[src/rtl/div_sgn_pkg.sv]
// Shared types and helpers for the sequential signed divider.
// Build option: DIV_SGN_SEQ_EARLY_OUT_EN (consumed by div_sgn_seq).
package div_sgn_pkg;

    typedef enum logic [2:0] {
        IDLE = 3'd0,
        PREP = 3'd1,
        ITER = 3'd2,
        FIX  = 3'd3,
        DONE = 3'd4
    } state_e;

    // Width of an iteration counter that must hold n-1.
    function automatic int cnt_w(input int n);
        return (n < 2) ? 1 : $clog2(n);
    endfunction

    // Two's complement negation when neg is set; callers widen to 64 bits and truncate back.
    function automatic logic [63:0] negate_if(input logic [63:0] x, input logic neg);
        return neg ? (~x + 64'd1) : x;
    endfunction

endpackage

[src/rtl/div_sgn_step.sv]
// One restoring-division step on magnitudes: shift in the next dividend bit, subtract if it fits.
module div_sgn_step #(
    parameter int widthD = 8
) (
    input  logic [widthD-1:0] i_rem,
    input  logic [widthD-1:0] i_dMag,
    input  logic              i_bit,
    output logic [widthD-1:0] o_rem,
    output logic              o_qBit
);

    logic [widthD:0] w_shift;

    // The incoming remainder is always below |D|, so the shifted value needs only one extra bit.
    assign w_shift = {i_rem, i_bit};
    assign o_qBit  = (w_shift >= {1'b0, i_dMag});
    assign o_rem   = o_qBit ? widthD'(w_shift - {1'b0, i_dMag}) : w_shift[widthD-1:0];

endmodule

[src/rtl/div_sgn_seq.sv]
// Sequential signed divider, one quotient bit per cycle, valid/ready on both sides.
// Build option: DIV_SGN_SEQ_EARLY_OUT_EN skips iteration for dz, ovf and |N| < |D|.
module div_sgn_seq
    import div_sgn_pkg::*;
#(
    parameter int widthN = 16,
    parameter int widthD = 8
) (
    input  logic              clk_i,
    input  logic              rst_ni,
    input  logic              in_valid_i,
    output logic              in_ready_o,
    input  logic [widthN-1:0] N_i,
    input  logic [widthD-1:0] D_i,
    output logic              out_valid_o,
    input  logic              out_ready_i,
    output logic [widthN-1:0] Q_o,
    output logic [widthD-1:0] R_o,
    output logic              dz_o,
    output logic              ovf_o
);

    localparam int CW = cnt_w(widthN);

    state_e            r_state;
    logic [widthN-1:0] r_n;
    logic [widthD-1:0] r_d;
    logic [widthN-1:0] r_nMag;
    logic [widthD-1:0] r_dMag;
    logic [widthD-1:0] r_rem;
    logic [CW-1:0]     r_cnt;
    logic              r_dz;
    logic              r_ovf;
    logic              r_inReady;
    logic              r_outValid;
    logic [widthN-1:0] r_qOut;
    logic [widthD-1:0] r_rOut;
    logic              r_dzOut;
    logic              r_ovfOut;

    logic [widthN-1:0] w_nMag;
    logic [widthD-1:0] w_dMag;
    logic              w_dz;
    logic              w_ovf;
    logic [widthD-1:0] w_stepRem;
    logic              w_qBit;
    logic [widthN-1:0] w_qSigned;
    logic [widthD-1:0] w_rSigned;

    // Magnitude of the most-negative N wraps to itself, which is exact as an unsigned value.
    assign w_nMag    = widthN'(negate_if(64'(r_n), r_n[widthN-1]));
    assign w_dMag    = widthD'(negate_if(64'(r_d), r_d[widthD-1]));
    assign w_dz      = (r_d == '0);
    assign w_ovf     = (r_n == {1'b1, {(widthN-1){1'b0}}}) && (r_d == '1);
    assign w_qSigned = widthN'(negate_if(64'(r_nMag), r_n[widthN-1] ^ r_d[widthD-1]));
    assign w_rSigned = widthD'(negate_if(64'(r_rem), r_n[widthN-1]));

`ifdef DIV_SGN_SEQ_EARLY_OUT_EN
    logic w_small;
    assign w_small = (widthN'(w_dMag) > w_nMag);
`endif

    div_sgn_step #(
        .widthD (widthD)
    ) u_step (
        .i_rem  (r_rem),
        .i_dMag (r_dMag),
        .i_bit  (r_nMag[widthN-1]),
        .o_rem  (w_stepRem),
        .o_qBit (w_qBit)
    );

    // r_nMag doubles as the quotient register: dividend bits leave at the top, quotient bits enter at the bottom.
    always_ff @(posedge clk_i or negedge rst_ni) begin
        if (!rst_ni) begin
            r_state    <= IDLE;
            r_n        <= '0;
            r_d        <= '0;
            r_nMag     <= '0;
            r_dMag     <= '0;
            r_rem      <= '0;
            r_cnt      <= '0;
            r_dz       <= 1'b0;
            r_ovf      <= 1'b0;
            r_inReady  <= 1'b1;
            r_outValid <= 1'b0;
            r_qOut     <= '0;
            r_rOut     <= '0;
            r_dzOut    <= 1'b0;
            r_ovfOut   <= 1'b0;
        end else begin
            case (r_state)
                IDLE: begin
                    if (in_valid_i) begin
                        r_n       <= N_i;
                        r_d       <= D_i;
                        r_inReady <= 1'b0;
                        r_state   <= PREP;
                    end
                end
                PREP: begin
                    r_nMag <= w_nMag;
                    r_dMag <= w_dMag;
                    r_rem  <= '0;
                    r_dz   <= w_dz;
                    r_ovf  <= w_ovf;
                    r_cnt  <= CW'(widthN - 1);
`ifdef DIV_SGN_SEQ_EARLY_OUT_EN
                    if (w_dz || w_ovf || w_small) begin
                        r_nMag  <= '0;
                        r_rem   <= w_nMag[widthD-1:0];
                        r_state <= FIX;
                    end else begin
                        r_state <= ITER;
                    end
`else
                    r_state <= ITER;
`endif
                end
                ITER: begin
                    r_rem  <= w_stepRem;
                    r_nMag <= {r_nMag[widthN-2:0], w_qBit};
                    if (r_cnt == '0) begin
                        r_state <= FIX;
                    end else begin
                        r_cnt <= r_cnt - 1'b1;
                    end
                end
                FIX: begin
                    if (r_dz) begin
                        r_qOut <= '1;
                        r_rOut <= r_n[widthD-1:0];
                    end else if (r_ovf) begin
                        r_qOut <= r_n;
                        r_rOut <= '0;
                    end else begin
                        r_qOut <= w_qSigned;
                        r_rOut <= w_rSigned;
                    end
                    r_dzOut    <= r_dz;
                    r_ovfOut   <= r_ovf;
                    r_outValid <= 1'b1;
                    r_state    <= DONE;
                end
                DONE: begin
                    if (out_ready_i) begin
                        r_outValid <= 1'b0;
                        r_inReady  <= 1'b1;
                        r_state    <= IDLE;
                    end
                end
                default: begin
                    r_outValid <= 1'b0;
                    r_inReady  <= 1'b1;
                    r_state    <= IDLE;
                end
            endcase
        end
    end

    assign in_ready_o  = r_inReady;
    assign out_valid_o = r_outValid;
    assign Q_o         = r_qOut;
    assign R_o         = r_rOut;
    assign dz_o        = r_dzOut;
    assign ovf_o       = r_ovfOut;

endmodule

[config.mk]
export PLATFORM = asap7
export DESIGN_NAME = div_sgn_seq
export DESIGN_NICKNAME = d
export VERILOG_FILES = /design/src/rtl/div_sgn_pkg.sv /design/src/rtl/div_sgn_step.sv /design/src/rtl/div_sgn_seq.sv
export SDC_FILE = /design/constraint.sdc
export NUM_CORES = 1
export LEC_CHECK = 0
export CORE_UTILIZATION = 64
export CORNER = TC
export DETAILED_ROUTE_END_ITERATION = 8
export DONT_BUFFER_PORTS = 1
export PLACE_DENSITY = 0.87
export SETUP_SLACK_MARGIN = 10.0
export SKIP_LAST_GASP = 1
export SYNTH_ARGS = -nofsm -noshare
export SYNTH_HDL_FRONTEND = slang
export SYNTH_HIERARCHICAL = 1
export SYNTH_MINIMUM_KEEP_SIZE = 0
export SYNTH_SLANG_ARGS = --single-unit
[constraint.sdc]
# times in ps, capacitances in fF
create_clock -name clk_i -period 396 [get_ports clk_i]
set_input_delay 19.8 -clock clk_i [delete_from_list [all_inputs] [get_ports clk_i]]
set_output_delay 19.8 -clock clk_i [all_outputs]
set_load 1 [all_outputs]
# After elaboration in Yosys (flattened, before gate mapping)
# Index checks and enable logic that the tools add are counted.
[word_totals]
reg_bits = 93
wordCells = 73
[classes]
add_sub_neg = 6
n_lt_le_gt_ge = 1
eq_ne = 10
n_mux = 22
bitwise_logic = 7
n_reduce_logical = 12
[op_table]
columns = ["cell", "n"]
rows = [
  ["16-bit two-way mux", 4],
  ["8-bit two-way mux", 5],
  ["16-bit by 1-bit adder with 16-bit output, second input constant", 2],
  ["16-bit inverter", 2],
  ["16-bit one-hot mux with 2 select lines", 1],
  ["8-bit by 1-bit adder with 8-bit output, second input constant", 2],
  ["16-bit == test, second input constant", 1],
  ["8-bit inverter", 2],
  ["8-bit one-hot mux with 2 select lines", 1],
  ["3-bit one-hot mux with 5 select lines", 1],
  ["9-bit by 8-bit greater-or-equal comparator with 1-bit output", 1],
  ["3-bit two-way mux", 3],
  ["8-bit == test, second input constant", 1],
  ["8-bit zero test", 1],
  ["2-bit inequality test, second input constant", 4],
  ["4-bit one-hot mux with 2 select lines", 1],
  ["8-bit subtractor", 1],
  ["3-bit by 2-bit == test with 1-bit output, second input constant", 2],
  ["1-bit one-hot mux with 3 select lines", 2],
  ["2-bit AND reduction", 3],
  ["3-bit AND reduction", 2],
  ["3-bit OR reduction", 2],
  ["4-bit zero test", 1],
  ["4-bit two-way mux", 1],
  ["9 further kinds", 12],
]

# Logic depth before layout (Yosys ltp)
# Gate-level depths: netlist of the first run.
[depth]
word_depth = 5
depth_mapped = 10
mapped_depth_nobuf = 10

# Cells and area by module
# Netlist of the first run, hierarchy kept.
[by_module_without_submodules]
columns = ["module", "n_inst", "cells_per_inst", "area_per_inst_um2"]
rows = [
  ["div_sgn_seq", 1, 530, 77.128],
  ["div_sgn_step", 1, 87, 9.696],
]

# Least setup slack after synthesis of the first run
# OpenSTA, ideal clock, no wires.
[synth_timing]
path_type = "reg2reg"
start = "register r_nMag[15]"
end = "register r_rem[4]"
t_arrival_ps = 316.6
path_slack_ps = 58.4
stages_incl_launch_ff = 11
period_less_slack_ps = 337.6
path_cell_list = "DFFASRHQNx1 -> INVx1 -> INVx1 -> AND2x2 -> FAx1 -> MAJx2 -> MAJx2 -> XNOR2x2 -> OA21x2 -> XNOR2x2 -> AO22x1"
[synth_between]
elab_chain_len = 3
word_cells_on_any_way = 4
[synth_rtl]
columns = ["item", "line_no", "source"]
rows = [
  ["start, declared", "div_sgn_seq.sv:28", "logic [widthN-1:0] r_nMag;"],
  ["start signal, assigned", "div_sgn_seq.sv:102", "r_nMag <= w_nMag;"],
  ["start signal, assigned", "div_sgn_seq.sv:122", "r_nMag <= {r_nMag[widthN-2:0], w_qBit};"],
  ["8-bit subtractor or 9-bit by 8-bit greater-or-equal comparator with 1-bit output (tied branches)", "div_sgn_step.sv:17, div_sgn_step.sv:16", ""],
  ["8-bit two-way mux *", "div_sgn_step.sv:17", "assign o_rem = o_qBit ? widthD'(w_shift - {1'b0, i_dMag}) : w_shift[widthD-1:0];"],
  ["net w_stepRem[4]", "div_sgn_seq.sv:45", "logic [widthD-1:0] w_stepRem;"],
  ["8-bit one-hot mux with 2 select lines *", "div_sgn_seq.sv:92", "case (r_state)"],
  ["end signal, assigned", "div_sgn_seq.sv:121", "r_rem <= w_stepRem;"],
  ["end, declared", "div_sgn_seq.sv:30", "logic [widthD-1:0] r_rem;"],
]
# The timed path passes the listed nets; every way through them passes the cells marked *.
# A chain may end at the register's enable or synchronous reset.

# Worst setup path after layout of the first run
# Ends and elaborated chain as after synthesis.

==> run_summary.xml, run 1 <==
<?xml version="1.0" encoding="UTF-8"?>
<metrics>
  <group name="outcome">
    <metric name="run_status" unit="">completed</metric>
  </group>
  <group name="timing">
    <metric name="setup_tns" unit="ps">0</metric>
    <metric name="period_share" unit="">0.9076</metric>
    <metric name="hold_viol_final" unit="">0</metric>
    <metric name="clock-skew-final" unit="ps">5.343</metric>
    <metric name="timing.final.setup_violations" unit="">0</metric>
    <metric name="max_slew.worst_pin.slew" unit="ps">182.8</metric>
    <metric name="grt_setup_unrepaired" unit="">false</metric>
    <metric name="timing.fmax" unit="MHz">2782</metric>
    <metric name="final.setup.worst_slack" unit="ps">36.59</metric>
    <metric name="timing_max_transition_violations_final" unit="">0</metric>
    <metric name="fin_crit" unit="ps">359.4</metric>
    <metric name="maxSlewHeadroom" unit="">0.4287</metric>
  </group>
  <group name="clocking">
    <metric name="clk_root_buf" unit="">BUFx4_ASAP7_75t_R</metric>
    <metric name="cts_max_path_buffers" unit="">2</metric>
    <metric name="worst_skew_pair.late_latency" unit="ps">67</metric>
    <metric name="clk_pin_slew" unit="ps">27</metric>
    <metric name="setup_bufs_post_cts" unit="">0</metric>
    <metric name="tritoncts_clock_tree" unit="">done</metric>
    <metric name="tritoncts_num_sinks" unit="">93</metric>
    <metric name="clock_tree.htree_level_count" unit="">3</metric>
    <metric name="holdBufCountCts" unit="">85</metric>
    <metric name="cts-buffers-inserted" unit="">9</metric>
  </group>
  <group name="grt">
    <metric name="track_usage" unit="">0.1156</metric>
    <metric name="grt.overflow.total" unit="">0</metric>
    <metric name="grt_start_max_net_pins" unit="">93</metric>
    <metric name="grt_pass1_wl" unit="um">2741</metric>
    <metric name="grt_pass1_vias" unit="">5760</metric>
  </group>
  <group name="floorplanning">
    <metric name="core-area" unit="sq um">131.7</metric>
    <metric name="start_util" unit="">0.6595</metric>
    <metric name="num_rows" unit="">42</metric>
    <metric name="chipHeight" unit="um">13.65</metric>
    <metric name="design.die.area" unit="sq um">186.2</metric>
    <metric name="width_of_the_die" unit="um">13.65</metric>
    <metric name="top_level_ports" unit="">56</metric>
  </group>
  <group name="logic_synthesis">
    <metric name="syn-instance-count" unit="">617</metric>
    <metric name="synth_async_sr_flop_share" unit="">1.000</metric>
    <metric name="yosysUniqueCellTypes" unit="">48</metric>
    <metric name="synth-warning-count" unit="">33</metric>
    <metric name="synth-seq-area-share" unit="">0.4060</metric>
    <metric name="main_synth_ff_type" unit="">DFFASRHQNx1_ASAP7_75t_R</metric>
    <metric name="synth.cell_area" unit="sq um">86.82</metric>
    <metric name="postSynthRegisterBits" unit="">93</metric>
    <metric name="post_synth.cell_area_avg" unit="sq um">0.1407</metric>
  </group>
  <group name="pwr">
    <metric name="max-vdd-ir-drop" unit="V">0.006578</metric>
    <metric name="pwr-share-clk" unit="">0.087</metric>
    <metric name="power_per_cell_area" unit="nW/um^2">19720</metric>
    <metric name="p_seq_frac" unit="">0.320</metric>
    <metric name="netSwitchingPower" unit="mW">0.8022</metric>
    <metric name="comb_power_share" unit="">0.593</metric>
    <metric name="cellLeakagePower" unit="nW">63.65</metric>
    <metric name="power_report.internal_total" unit="mW">1.139</metric>
    <metric name="netSwitchingFraction" unit="">0.4132</metric>
  </group>
  <group name="place">
    <metric name="place.port_buffers" unit="">0</metric>
    <metric name="detailedPlacementHpwl" unit="um">1129</metric>
    <metric name="globalplace.congestion" unit="">0.5729</metric>
    <metric name="dp_worst_setup_slack" unit="ps">43.41</metric>
  </group>
  <group name="finish">
    <metric name="final.fill_count" unit="">617</metric>
    <metric name="n_antenna_cell" unit="">0</metric>
    <metric name="final_core_utilization" unit="">0.7476</metric>
    <metric name="nets" unit="">802</metric>
    <metric name="layout.cells.most_common_list" unit="">DFFASRHQNx1_ASAP7_75t_R (93), TIEHIx1_ASAP7_75t_R (93), INVx1_ASAP7_75t_R (89)</metric>
    <metric name="drive_gt1_frac" unit="">0.2905</metric>
    <metric name="flow.area_growth_from_synthesis" unit="%">13.37</metric>
  </group>
  <group name="detailed_routing">
    <metric name="wl_per_cell" unit="um">1.945</metric>
    <metric name="drt_first_pass_iters" unit="">4</metric>
    <metric name="drt_iter0_drc" unit="">250</metric>
    <metric name="routed-via-count" unit="">6256</metric>
    <metric name="postRouteWirelength" unit="um">1677</metric>
    <metric name="detail_route.vias_per_cell" unit="">7.258</metric>
    <metric name="drc" unit="">0</metric>
    <metric name="antenna_left" unit="">0</metric>
  </group>
  <group name="worst_setup_path">
    <metric name="worstSetupStartpointType" unit="">flop</metric>
    <metric name="critPathMaxStageDelay" unit="ps">76</metric>
    <metric name="path_buf_inv" unit="">2</metric>
    <metric name="timing.critical_path.slowest_stage_cell" unit="">DFFASRHQNx1_ASAP7_75t_R</metric>
    <metric name="critPathCaptureType" unit="">flop</metric>
    <metric name="cp_cell_sequence" unit="">INVx1 -&gt; INVx1 -&gt; AND2x2 -&gt; FAx1 -&gt; MAJx2 -&gt; MAJx2 -&gt; XNOR2x2 -&gt; OA21x2 -&gt; XNOR2x2 -&gt; AO22x1</metric>
    <metric name="critPathKind" unit="">flop to flop</metric>
    <metric name="critPathTopFamily" unit="">adder cells</metric>
    <metric name="path_max_fanout" unit="">3</metric>
    <metric name="cp_data_arrival_time" unit="ps">407</metric>
    <metric name="worst-endpoint-required" unit="ps">443</metric>
  </group>
  <group name="min_path">
    <metric name="timing.hold.worst.class" unit="">primary input to flop</metric>
  </group>
  <group name="run">
    <metric name="cap_viol_max_count" unit="">0</metric>
  </group>
</metrics>
-- layer usage --
metal	wire length, um	up-vias	GRT usage
M1	-	2321	-
M2	557	3409	0.2736
M3	841	490	0.2321
M4	241	36	0.02974
M5	36	0	0.03199
M6	0	0	0
M7	0	-	0
-- final timing paths --
check	to	cells after the start	from	slack, ps
hold reg to reg	Q_o[7]	1	Q_o[7]	57
hold / removal	r_n[0]	4	N_i[0]	3
setup / recovery	r_rem[4]	10	r_nMag[15]	37
min in group asynchronous	in_ready_o	5	rst_ni	9
max in group asynchronous	r_n[13]	5	rst_ni	307
setup reg to reg	r_rem[4]	10	r_nMag[15]	37
-- power by group through the flow --
stage	combinational [mW]	clock (mW)	sequential (mW)
2_1_floorplan	1.09	0	0.569
3_3_place_gp	1.05	0	0.620
3_5_place_dp	1.07	0	0.626
4_1_cts	1.14	0.169	0.617
5_1_grt	1.20	0.178	0.631
6_report	1.15	0.170	0.621
-- layout make-up --
class / count / area (sq um) / area share
Clock inverter: 2 / 0.1604 / 0.001629
Sequential cell: 93 / 35.25 / 0.3582
Timing Repair Buffer: 92 / 7.013 / 0.07125
Tie cell: 93 / 4.068 / 0.04133
Multi-Input combinational cell: 393 / 43.80 / 0.4450
Tap cell: 84 / 2.449 / 0.02489
Inverter: 91 / 4.039 / 0.04103
Clock buffer: 14 / 1.648 / 0.01674
-- registers in the layout, indices dropped and copies added (netlist names) --
| signal | flops |
|---|---|
| Q_o | 16 |
| R_o | 8 |
| dz_o | 1 |
| in_ready_o | 1 |
| out_valid_o | 1 |
| ovf_o | 1 |
| r_cnt | 4 |
| r_d | 8 |
| r_dMag | 8 |
| r_dz | 1 |
| r_n | 16 |
| r_nMag | 16 |
| r_ovf | 1 |
| r_rem | 8 |
| r_state | 3 |
-- per-stage QoR --
stage          instance area, sq um  total power [mW]  hold slack [ps]  cells
6_report                      98.43             1.941            2.764    862
5_1_grt                       98.43             2.011           0.4641    862
4_1_cts                       98.43             1.926            2.363    862
3_5_place_dp                  90.22             1.699            1.231    761
3_3_place_gp                  90.22             1.673            1.327    761
2_1_floorplan                 90.85             1.656           -6.868    709
-- tightest hold or removal path, delay by kind of cell --
family | cells | cell delay, ps
compound gates | 1 | 19
buf+inv | 3 | 49
-- synth_stat cells (all sizes together), types with 3 or more instances --
cell       number  area, sq um
DFFASRHQN      93        35.25
INV            91        4.039
AO21           82        7.217
BUF            39        3.689
XNOR2          38        6.138
NOR2           36        3.149
AND3           25        2.187
OR3            21        1.852
AND2           19        1.720
OA21           19        1.939
OAI21          19        2.216
AOI21          18        2.100
AO32           14        1.633
OA211          12        1.400
AO22           11        1.443
OAI22          11        1.604
AND4           10        1.064
XOR2            8        1.312
AO221           7        1.035
NAND2           7       0.6124
OR2             7       0.6124
NOR3            6       0.9623
AND5            5       0.7582
MAJ             4       0.5249
AOI22           3       0.4374
OR4             3       0.3062
-- cell families (layout without fill, tap and decap cells) --
kind of cell,after synthesis,count (layout),synth area share
compound gates,202,202,0.2566
simple gates,140,140,0.1537
buf+inv,130,199,0.08900
flops,93,93,0.4060
xor+xnor,46,46,0.08581
fa+ha+maj,5,5,0.008396
other cells,1,93,0.0005038
Power figures use the tool's default switching activity.
==> inputs of run 2 (changes only) <==
==> constraint.sdc (replaced) <==
# times in ps, capacitances in fF
create_clock -name clk_i -period 396 [get_ports clk_i]
set_input_delay 59.4 -clock clk_i [delete_from_list [all_inputs] [get_ports clk_i]]
set_output_delay 59.4 -clock clk_i [all_outputs]
set_load 1 [all_outputs]
==> run 2 against run 1 <==
  * The run now ends with hold timing unresolved
  * Sequential cell count is the same
  * Global-route usage shrank 0.95 points
  * Sequential share of layout area grew 1.7 points
  * Critical path type unchanged
  * Largest cell class unchanged
  * Largest power group unchanged
  * Highest routed layer unchanged
==> run_summary.xml, run 2 (synthesized netlist as in run 1, its figures left out) <==
<?xml version="1.0" encoding="UTF-8"?>
<metrics>
  <group name="timing">
    <metric name="timing_max_transition_violations_final" unit="">0</metric>
    <metric name="grt_setup_unrepaired" unit="">false</metric>
    <metric name="timing.final.setup_violations" unit="">0</metric>
    <metric name="period_share" unit="">0.9091</metric>
    <metric name="clock-skew-final" unit="ps">4.721</metric>
    <metric name="max_slew.worst_pin.slew" unit="ps">217.0</metric>
    <metric name="timing.fmax" unit="MHz">2778</metric>
    <metric name="final.setup.worst_slack" unit="ps">36.00</metric>
    <metric name="timing.hold.ws" unit="ps">-0.01890</metric>
    <metric name="setup_tns" unit="ps">0</metric>
    <metric name="fin_crit" unit="ps">360.0</metric>
    <metric name="maxSlewHeadroom" unit="">0.3219</metric>
    <metric name="hold_viol_final" unit="">1</metric>
  </group>
  <group name="finish">
    <metric name="final_cell_area" unit="sq um">94.03</metric>
    <metric name="multiInputGateArea" unit="sq um">43.80</metric>
    <metric name="flow.area_growth_from_synthesis" unit="%">8.295</metric>
    <metric name="drive_gt1_frac" unit="">0.2323</metric>
    <metric name="final.fill_count" unit="">650</metric>
    <metric name="register_area" unit="sq um">35.25</metric>
    <metric name="nets" unit="">743</metric>
    <metric name="layout.cells.most_common_list" unit="">DFFASRHQNx1_ASAP7_75t_R (93), TIEHIx1_ASAP7_75t_R (93), INVx1_ASAP7_75t_R (89)</metric>
    <metric name="n_antenna_cell" unit="">0</metric>
  </group>
  <group name="worst_setup_path">
    <metric name="worst-endpoint-required" unit="ps">443</metric>
    <metric name="critPathCaptureType" unit="">flop</metric>
    <metric name="worstSetupStartpointType" unit="">flop</metric>
    <metric name="cp_data_arrival_time" unit="ps">407</metric>
    <metric name="critPathMaxStageDelay" unit="ps">76</metric>
    <metric name="timing.critical_path.slowest_stage_cell" unit="">DFFASRHQNx1_ASAP7_75t_R</metric>
    <metric name="critPathKind" unit="">flop to flop</metric>
    <metric name="path_max_fanout" unit="">3</metric>
    <metric name="cp_cell_sequence" unit="">INVx1 -&gt; INVx1 -&gt; AND2x2 -&gt; FAx1 -&gt; MAJx2 -&gt; MAJx2 -&gt; XNOR2x2 -&gt; OA21x2 -&gt; XNOR2x2 -&gt; AO22x1</metric>
    <metric name="r2r_slack" unit="ps">36</metric>
  </group>
  <group name="pwr">
    <metric name="comb_power_share" unit="">0.580</metric>
    <metric name="cellLeakagePower" unit="nW">59.27</metric>
    <metric name="netSwitchingFraction" unit="">0.4156</metric>
    <metric name="netSwitchingPower" unit="mW">0.7794</metric>
    <metric name="max-vdd-ir-drop" unit="V">0.006054</metric>
    <metric name="pwr-share-clk" unit="">0.090</metric>
    <metric name="power_per_cell_area" unit="nW/um^2">19950</metric>
    <metric name="power_report.internal_total" unit="mW">1.096</metric>
    <metric name="p_seq_frac" unit="">0.330</metric>
  </group>
  <group name="detailed_routing">
    <metric name="detail_route.vias_per_cell" unit="">7.433</metric>
    <metric name="drt_iter0_drc" unit="">259</metric>
    <metric name="wl_per_cell" unit="um">1.920</metric>
    <metric name="postRouteWirelength" unit="um">1542</metric>
    <metric name="m4_wirelength" unit="um">206</metric>
    <metric name="routed-wl-m3" unit="um">745</metric>
    <metric name="top_signal_layer_used" unit="">M5</metric>
    <metric name="routed-via-count" unit="">5969</metric>
    <metric name="drc" unit="">0</metric>
    <metric name="wl_m2" unit="um">554</metric>
    <metric name="antenna_left" unit="">0</metric>
    <metric name="drt_first_pass_iters" unit="">4</metric>
  </group>
  <group name="clocking">
    <metric name="tritoncts_num_sinks" unit="">93</metric>
    <metric name="cts-buffers-inserted" unit="">9</metric>
    <metric name="worst_skew_pair.late_latency" unit="ps">66</metric>
    <metric name="clk_root_buf" unit="">BUFx4_ASAP7_75t_R</metric>
    <metric name="clock_tree.htree_level_count" unit="">3</metric>
    <metric name="tritoncts_clock_tree" unit="">done</metric>
    <metric name="clk_pin_slew" unit="ps">28</metric>
    <metric name="cts_max_path_buffers" unit="">2</metric>
  </group>
  <group name="grt">
    <metric name="grt_pass1_vias" unit="">5432</metric>
    <metric name="grt_start_max_net_pins" unit="">94</metric>
    <metric name="track_usage" unit="">0.1062</metric>
    <metric name="grt_pass1_wl" unit="um">2539</metric>
    <metric name="grt.overflow.total" unit="">0</metric>
  </group>
  <group name="floorplanning">
    <metric name="width_of_the_die" unit="um">13.65</metric>
    <metric name="core-area" unit="sq um">131.7</metric>
    <metric name="design.die.area" unit="sq um">186.2</metric>
    <metric name="start_util" unit="">0.6595</metric>
    <metric name="chipHeight" unit="um">13.65</metric>
    <metric name="num_rows" unit="">42</metric>
    <metric name="top_level_ports" unit="">56</metric>
  </group>
  <group name="place">
    <metric name="detailedPlacementHpwl" unit="um">1129</metric>
    <metric name="dp_worst_setup_slack" unit="ps">43.41</metric>
    <metric name="globalplace.congestion" unit="">0.5729</metric>
    <metric name="dpl_cell_area" unit="sq um">90.22</metric>
    <metric name="place.port_buffers" unit="">0</metric>
  </group>
  <group name="outcome">
    <metric name="run_status" unit="">finished with violations</metric>
    <metric name="failing_checks" unit="">hold timing</metric>
  </group>
  <group name="run">
    <metric name="cap_viol_max_count" unit="">0</metric>
  </group>
  <group name="min_path">
    <metric name="timing.hold.worst.class" unit="">primary input to async pin</metric>
  </group>
</metrics>
## run 2: cell count changes in the layout (fill, tap and decap cells not counted)
cell               change
BUFx2_ASAP7_75t_R     -58
BUFx8_ASAP7_75t_R      -1
## run 2: final timing paths
kind | start | endpoint | cells after the start
max in group asynchronous | rst_ni | in_ready_o | 1
min reg2reg | Q_o[7] | Q_o[7] | 1
min | rst_ni | Q_o[13] | 1
min in group clk_i | N_i[9] | r_n[9] | 2
max reg2reg | r_nMag[15] | r_rem[4] | 10
max | r_nMag[15] | r_rem[4] | 10
## run 2: worst max-delay path, delay by kind of cell, from the launching register on
family          cells  cell delay, ps
buf+inv             2              42
xor+xnor            2              62
flops               1              76
simple gates        1              25
compound gates      2              39
fa+ha+maj           3              97
## run 2: metrics by stage
step                  util  std cells  total power [mW]
CTS                 0.7142        803             1.871
detailed placement  0.6853        761             1.699
global route        0.7142        803             1.945
finish              0.7142        803             1.876
floorplan                -        709             1.656
global placement    0.6853        761             1.673
## run 2: layer usage
layer	track usage	vias to the layer above
M7	0	-
M6	0	0
M5	0.02948	0
M4	0.03018	37
M3	0.2082	470
M2	0.2545	3259
M1	-	2203
## run 2: final cells by class
type,count,share of cell area
clock buffers,14,0.01752
clock inverters,2,0.001706
inverters,91,0.04295
multi-input cells,393,0.4658
flip-flops and latches,93,0.3749
well taps,84,0.02605
tie cells,93,0.04326
repair buffers,33,0.02776
## run 2: repair_timing
action	in CTS	in global routing
setup buffers	0	0
hold buffers	26	0
hold endpoints to repair	118	0
## run 2: power by group through the flow
stage	sequential, mW	combinational (mW)	clock (mW)
2_1_floorplan	0.569	1.09	0
3_3_place_gp	0.620	1.05	0
3_5_place_dp	0.626	1.07	0
4_1_cts	0.617	1.09	0.169
5_1_grt	0.630	1.14	0.178
6_report	0.619	1.09	0.168
==> inputs of run 3 (changes only) <==
- CAP_MARGIN: not set -> 15
- PLACE_DENSITY: 0.87 -> 0.82
- SKIP_LAST_GASP: 1 -> not set
==> run 3 against run 2 <==
  * The flow now finishes without violations
  * Clock power about the same
  * Maximum frequency up 0.81%
  * Register-to-register slack better by 3 ps
  * Die area is the same
  * Final area did not move
  * Critical path depth unchanged
  * Sequential cell count stayed put
  * Worst setup slack improved by 2.9 ps
  * Hold slack improved by 1.1 ps
  * Clock skew grew 1.0 ps
  * Global-route usage down 0.13 points
  * Combinational power is essentially flat
  * Critical path type unchanged
  * Largest cell class unchanged
==> run_summary.xml, run 3 (synthesized netlist as in run 1, its figures left out) <==
<?xml version="1.0" encoding="UTF-8"?>
<metrics>
  <group name="run">
    <metric name="cap_viol_max_count" unit="">0</metric>
  </group>
  <group name="min_path">
    <metric name="timing.hold.worst.class" unit="">primary input to async pin</metric>
  </group>
  <group name="grt">
    <metric name="track_usage" unit="">0.1048</metric>
    <metric name="grt_pass1_wl" unit="um">2508</metric>
    <metric name="grt.overflow.total" unit="">0</metric>
    <metric name="grt_pass1_vias" unit="">5220</metric>
    <metric name="grt_start_max_net_pins" unit="">94</metric>
  </group>
  <group name="clocking">
    <metric name="clk_pin_slew" unit="ps">27</metric>
    <metric name="tritoncts_clock_tree" unit="">done</metric>
    <metric name="cts_max_path_buffers" unit="">2</metric>
    <metric name="setup_bufs_post_cts" unit="">0</metric>
    <metric name="worst_skew_pair.late_latency" unit="ps">66</metric>
    <metric name="cts-buffers-inserted" unit="">9</metric>
    <metric name="holdBufCountCts" unit="">26</metric>
    <metric name="clock_tree.htree_level_count" unit="">3</metric>
    <metric name="clk_root_buf" unit="">BUFx4_ASAP7_75t_R</metric>
    <metric name="tritoncts_num_sinks" unit="">93</metric>
  </group>
  <group name="detailed_routing">
    <metric name="wl_per_cell" unit="um">1.893</metric>
    <metric name="postRouteWirelength" unit="um">1520</metric>
    <metric name="routed-via-count" unit="">5784</metric>
    <metric name="antenna_left" unit="">0</metric>
    <metric name="drc" unit="">0</metric>
    <metric name="drt_iter0_drc" unit="">164</metric>
    <metric name="drt_first_pass_iters" unit="">4</metric>
    <metric name="detail_route.vias_per_cell" unit="">7.203</metric>
  </group>
  <group name="place">
    <metric name="detailedPlacementHpwl" unit="um">1142</metric>
    <metric name="dpl_cell_area" unit="sq um">90.22</metric>
    <metric name="post-place-cells" unit="">761</metric>
    <metric name="place.port_buffers" unit="">0</metric>
    <metric name="globalplace.congestion" unit="">0.5691</metric>
  </group>
  <group name="timing">
    <metric name="timing.fmax" unit="MHz">2800</metric>
    <metric name="timing_max_transition_violations_final" unit="">0</metric>
    <metric name="grt_setup_unrepaired" unit="">false</metric>
    <metric name="setup_tns" unit="ps">0</metric>
    <metric name="period_share" unit="">0.9018</metric>
    <metric name="timing.final.setup_violations" unit="">0</metric>
    <metric name="fin_crit" unit="ps">357.1</metric>
    <metric name="timing.hold.ws" unit="ps">1.129</metric>
    <metric name="clock-skew-final" unit="ps">5.739</metric>
    <metric name="hold_viol_final" unit="">0</metric>
    <metric name="max_slew.worst_pin.slew" unit="ps">158.9</metric>
    <metric name="maxSlewHeadroom" unit="">0.5035</metric>
  </group>
  <group name="finish">
    <metric name="flow.area_growth_from_synthesis" unit="%">8.295</metric>
    <metric name="nets" unit="">743</metric>
    <metric name="n_antenna_cell" unit="">0</metric>
    <metric name="drive_gt1_frac" unit="">0.2323</metric>
    <metric name="instances_no_fill" unit="">803</metric>
    <metric name="final_cell_area" unit="sq um">94.03</metric>
    <metric name="layout.cells.most_common_list" unit="">DFFASRHQNx1_ASAP7_75t_R (93), TIEHIx1_ASAP7_75t_R (93), INVx1_ASAP7_75t_R (89)</metric>
  </group>
  <group name="pwr">
    <metric name="cellLeakagePower" unit="nW">59.27</metric>
    <metric name="power_per_cell_area" unit="nW/um^2">19900</metric>
    <metric name="max-vdd-ir-drop" unit="V">0.005908</metric>
  </group>
  <group name="floorplanning">
    <metric name="core-area" unit="sq um">131.7</metric>
    <metric name="chipHeight" unit="um">13.65</metric>
    <metric name="num_rows" unit="">42</metric>
    <metric name="top_level_ports" unit="">56</metric>
    <metric name="start_util" unit="">0.6595</metric>
    <metric name="width_of_the_die" unit="um">13.65</metric>
    <metric name="design.die.area" unit="sq um">186.2</metric>
  </group>
  <group name="worst_setup_path">
    <metric name="critPathTopFamily" unit="">adder cells</metric>
    <metric name="timing.critical_path.slowest_stage_cell" unit="">DFFASRHQNx1_ASAP7_75t_R</metric>
    <metric name="critPathKind" unit="">flop to flop</metric>
    <metric name="cp_cell_sequence" unit="">INVx1 -&gt; INVx1 -&gt; AND2x2 -&gt; FAx1 -&gt; MAJx2 -&gt; MAJx2 -&gt; XNOR2x2 -&gt; OA21x2 -&gt; XNOR2x2 -&gt; AO22x1</metric>
    <metric name="critPathMaxStageDelay" unit="ps">75</metric>
    <metric name="path_buf_inv" unit="">2</metric>
    <metric name="cp_data_arrival_time" unit="ps">404</metric>
    <metric name="critPathCaptureType" unit="">flop</metric>
    <metric name="worstSetupStartpointType" unit="">flop</metric>
    <metric name="path_max_fanout" unit="">3</metric>
    <metric name="worst-endpoint-required" unit="ps">443</metric>
  </group>
  <group name="outcome">
    <metric name="run_status" unit="">completed</metric>
  </group>
</metrics>
## run 3: cell counts in the layout (fill, tap and decap cells not counted)
Identical to the previous run, type by type.
## run 3: metal layers
metal | wire [um] | share of wire | track usage
M3 | 744 | 0.49 | 0.2008
M2 | 585 | 0.38 | 0.2606
M6 | 0 | 0 | 0
M4 | 165 | 0.11 | 0.02821
M7 | 0 | 0 | 0
M5 | 25 | 0.016 | 0.02674
## run 3: cell type report
cell class                      count  area, sq um
Clock inverter                      2       0.1604
Sequential cell                    93        35.25
Multi-Input combinational cell    393        43.80
Inverter                           91        4.039
Clock buffer                       14        1.648
Fill cell                         655        37.63
Timing Repair Buffer               33        2.610
Tap cell                           84        2.449
Tie cell                           93        4.068
## run 3: report_power, final
part / internal [mW] / switching (mW)
Sequential: 0.451 / 0.169
Clock: 0.0776 / 0.0898
Combinational: 0.568 / 0.516
Total: 1.10 / 0.775
## run 3: final timing paths
check | start | to | slack, ps | cells past startpoint
hold / removal | rst_ni | Q_o[8] | 1 | 1
max in group asynchronous | rst_ni | in_ready_o | 307 | 1
min in group clk_i | N_i[4] | r_n[4] | 9 | 2
setup / recovery | r_nMag[15] | r_rem[4] | 39 | 10
setup reg to reg | r_nMag[15] | r_rem[4] | 39 | 10
hold reg to reg | Q_o[2] | Q_o[2] | 57 | 1
## run 3: through the flow
stage               power (mW)  setup slack [ps]    util
floorplan                1.656             58.39       -
global placement         1.674             49.56  0.6853
detailed placement       1.698             45.05  0.6853
CTS                      1.870             40.31  0.7142
global route             1.944             26.01  0.7142
finish                   1.871             38.88  0.7142
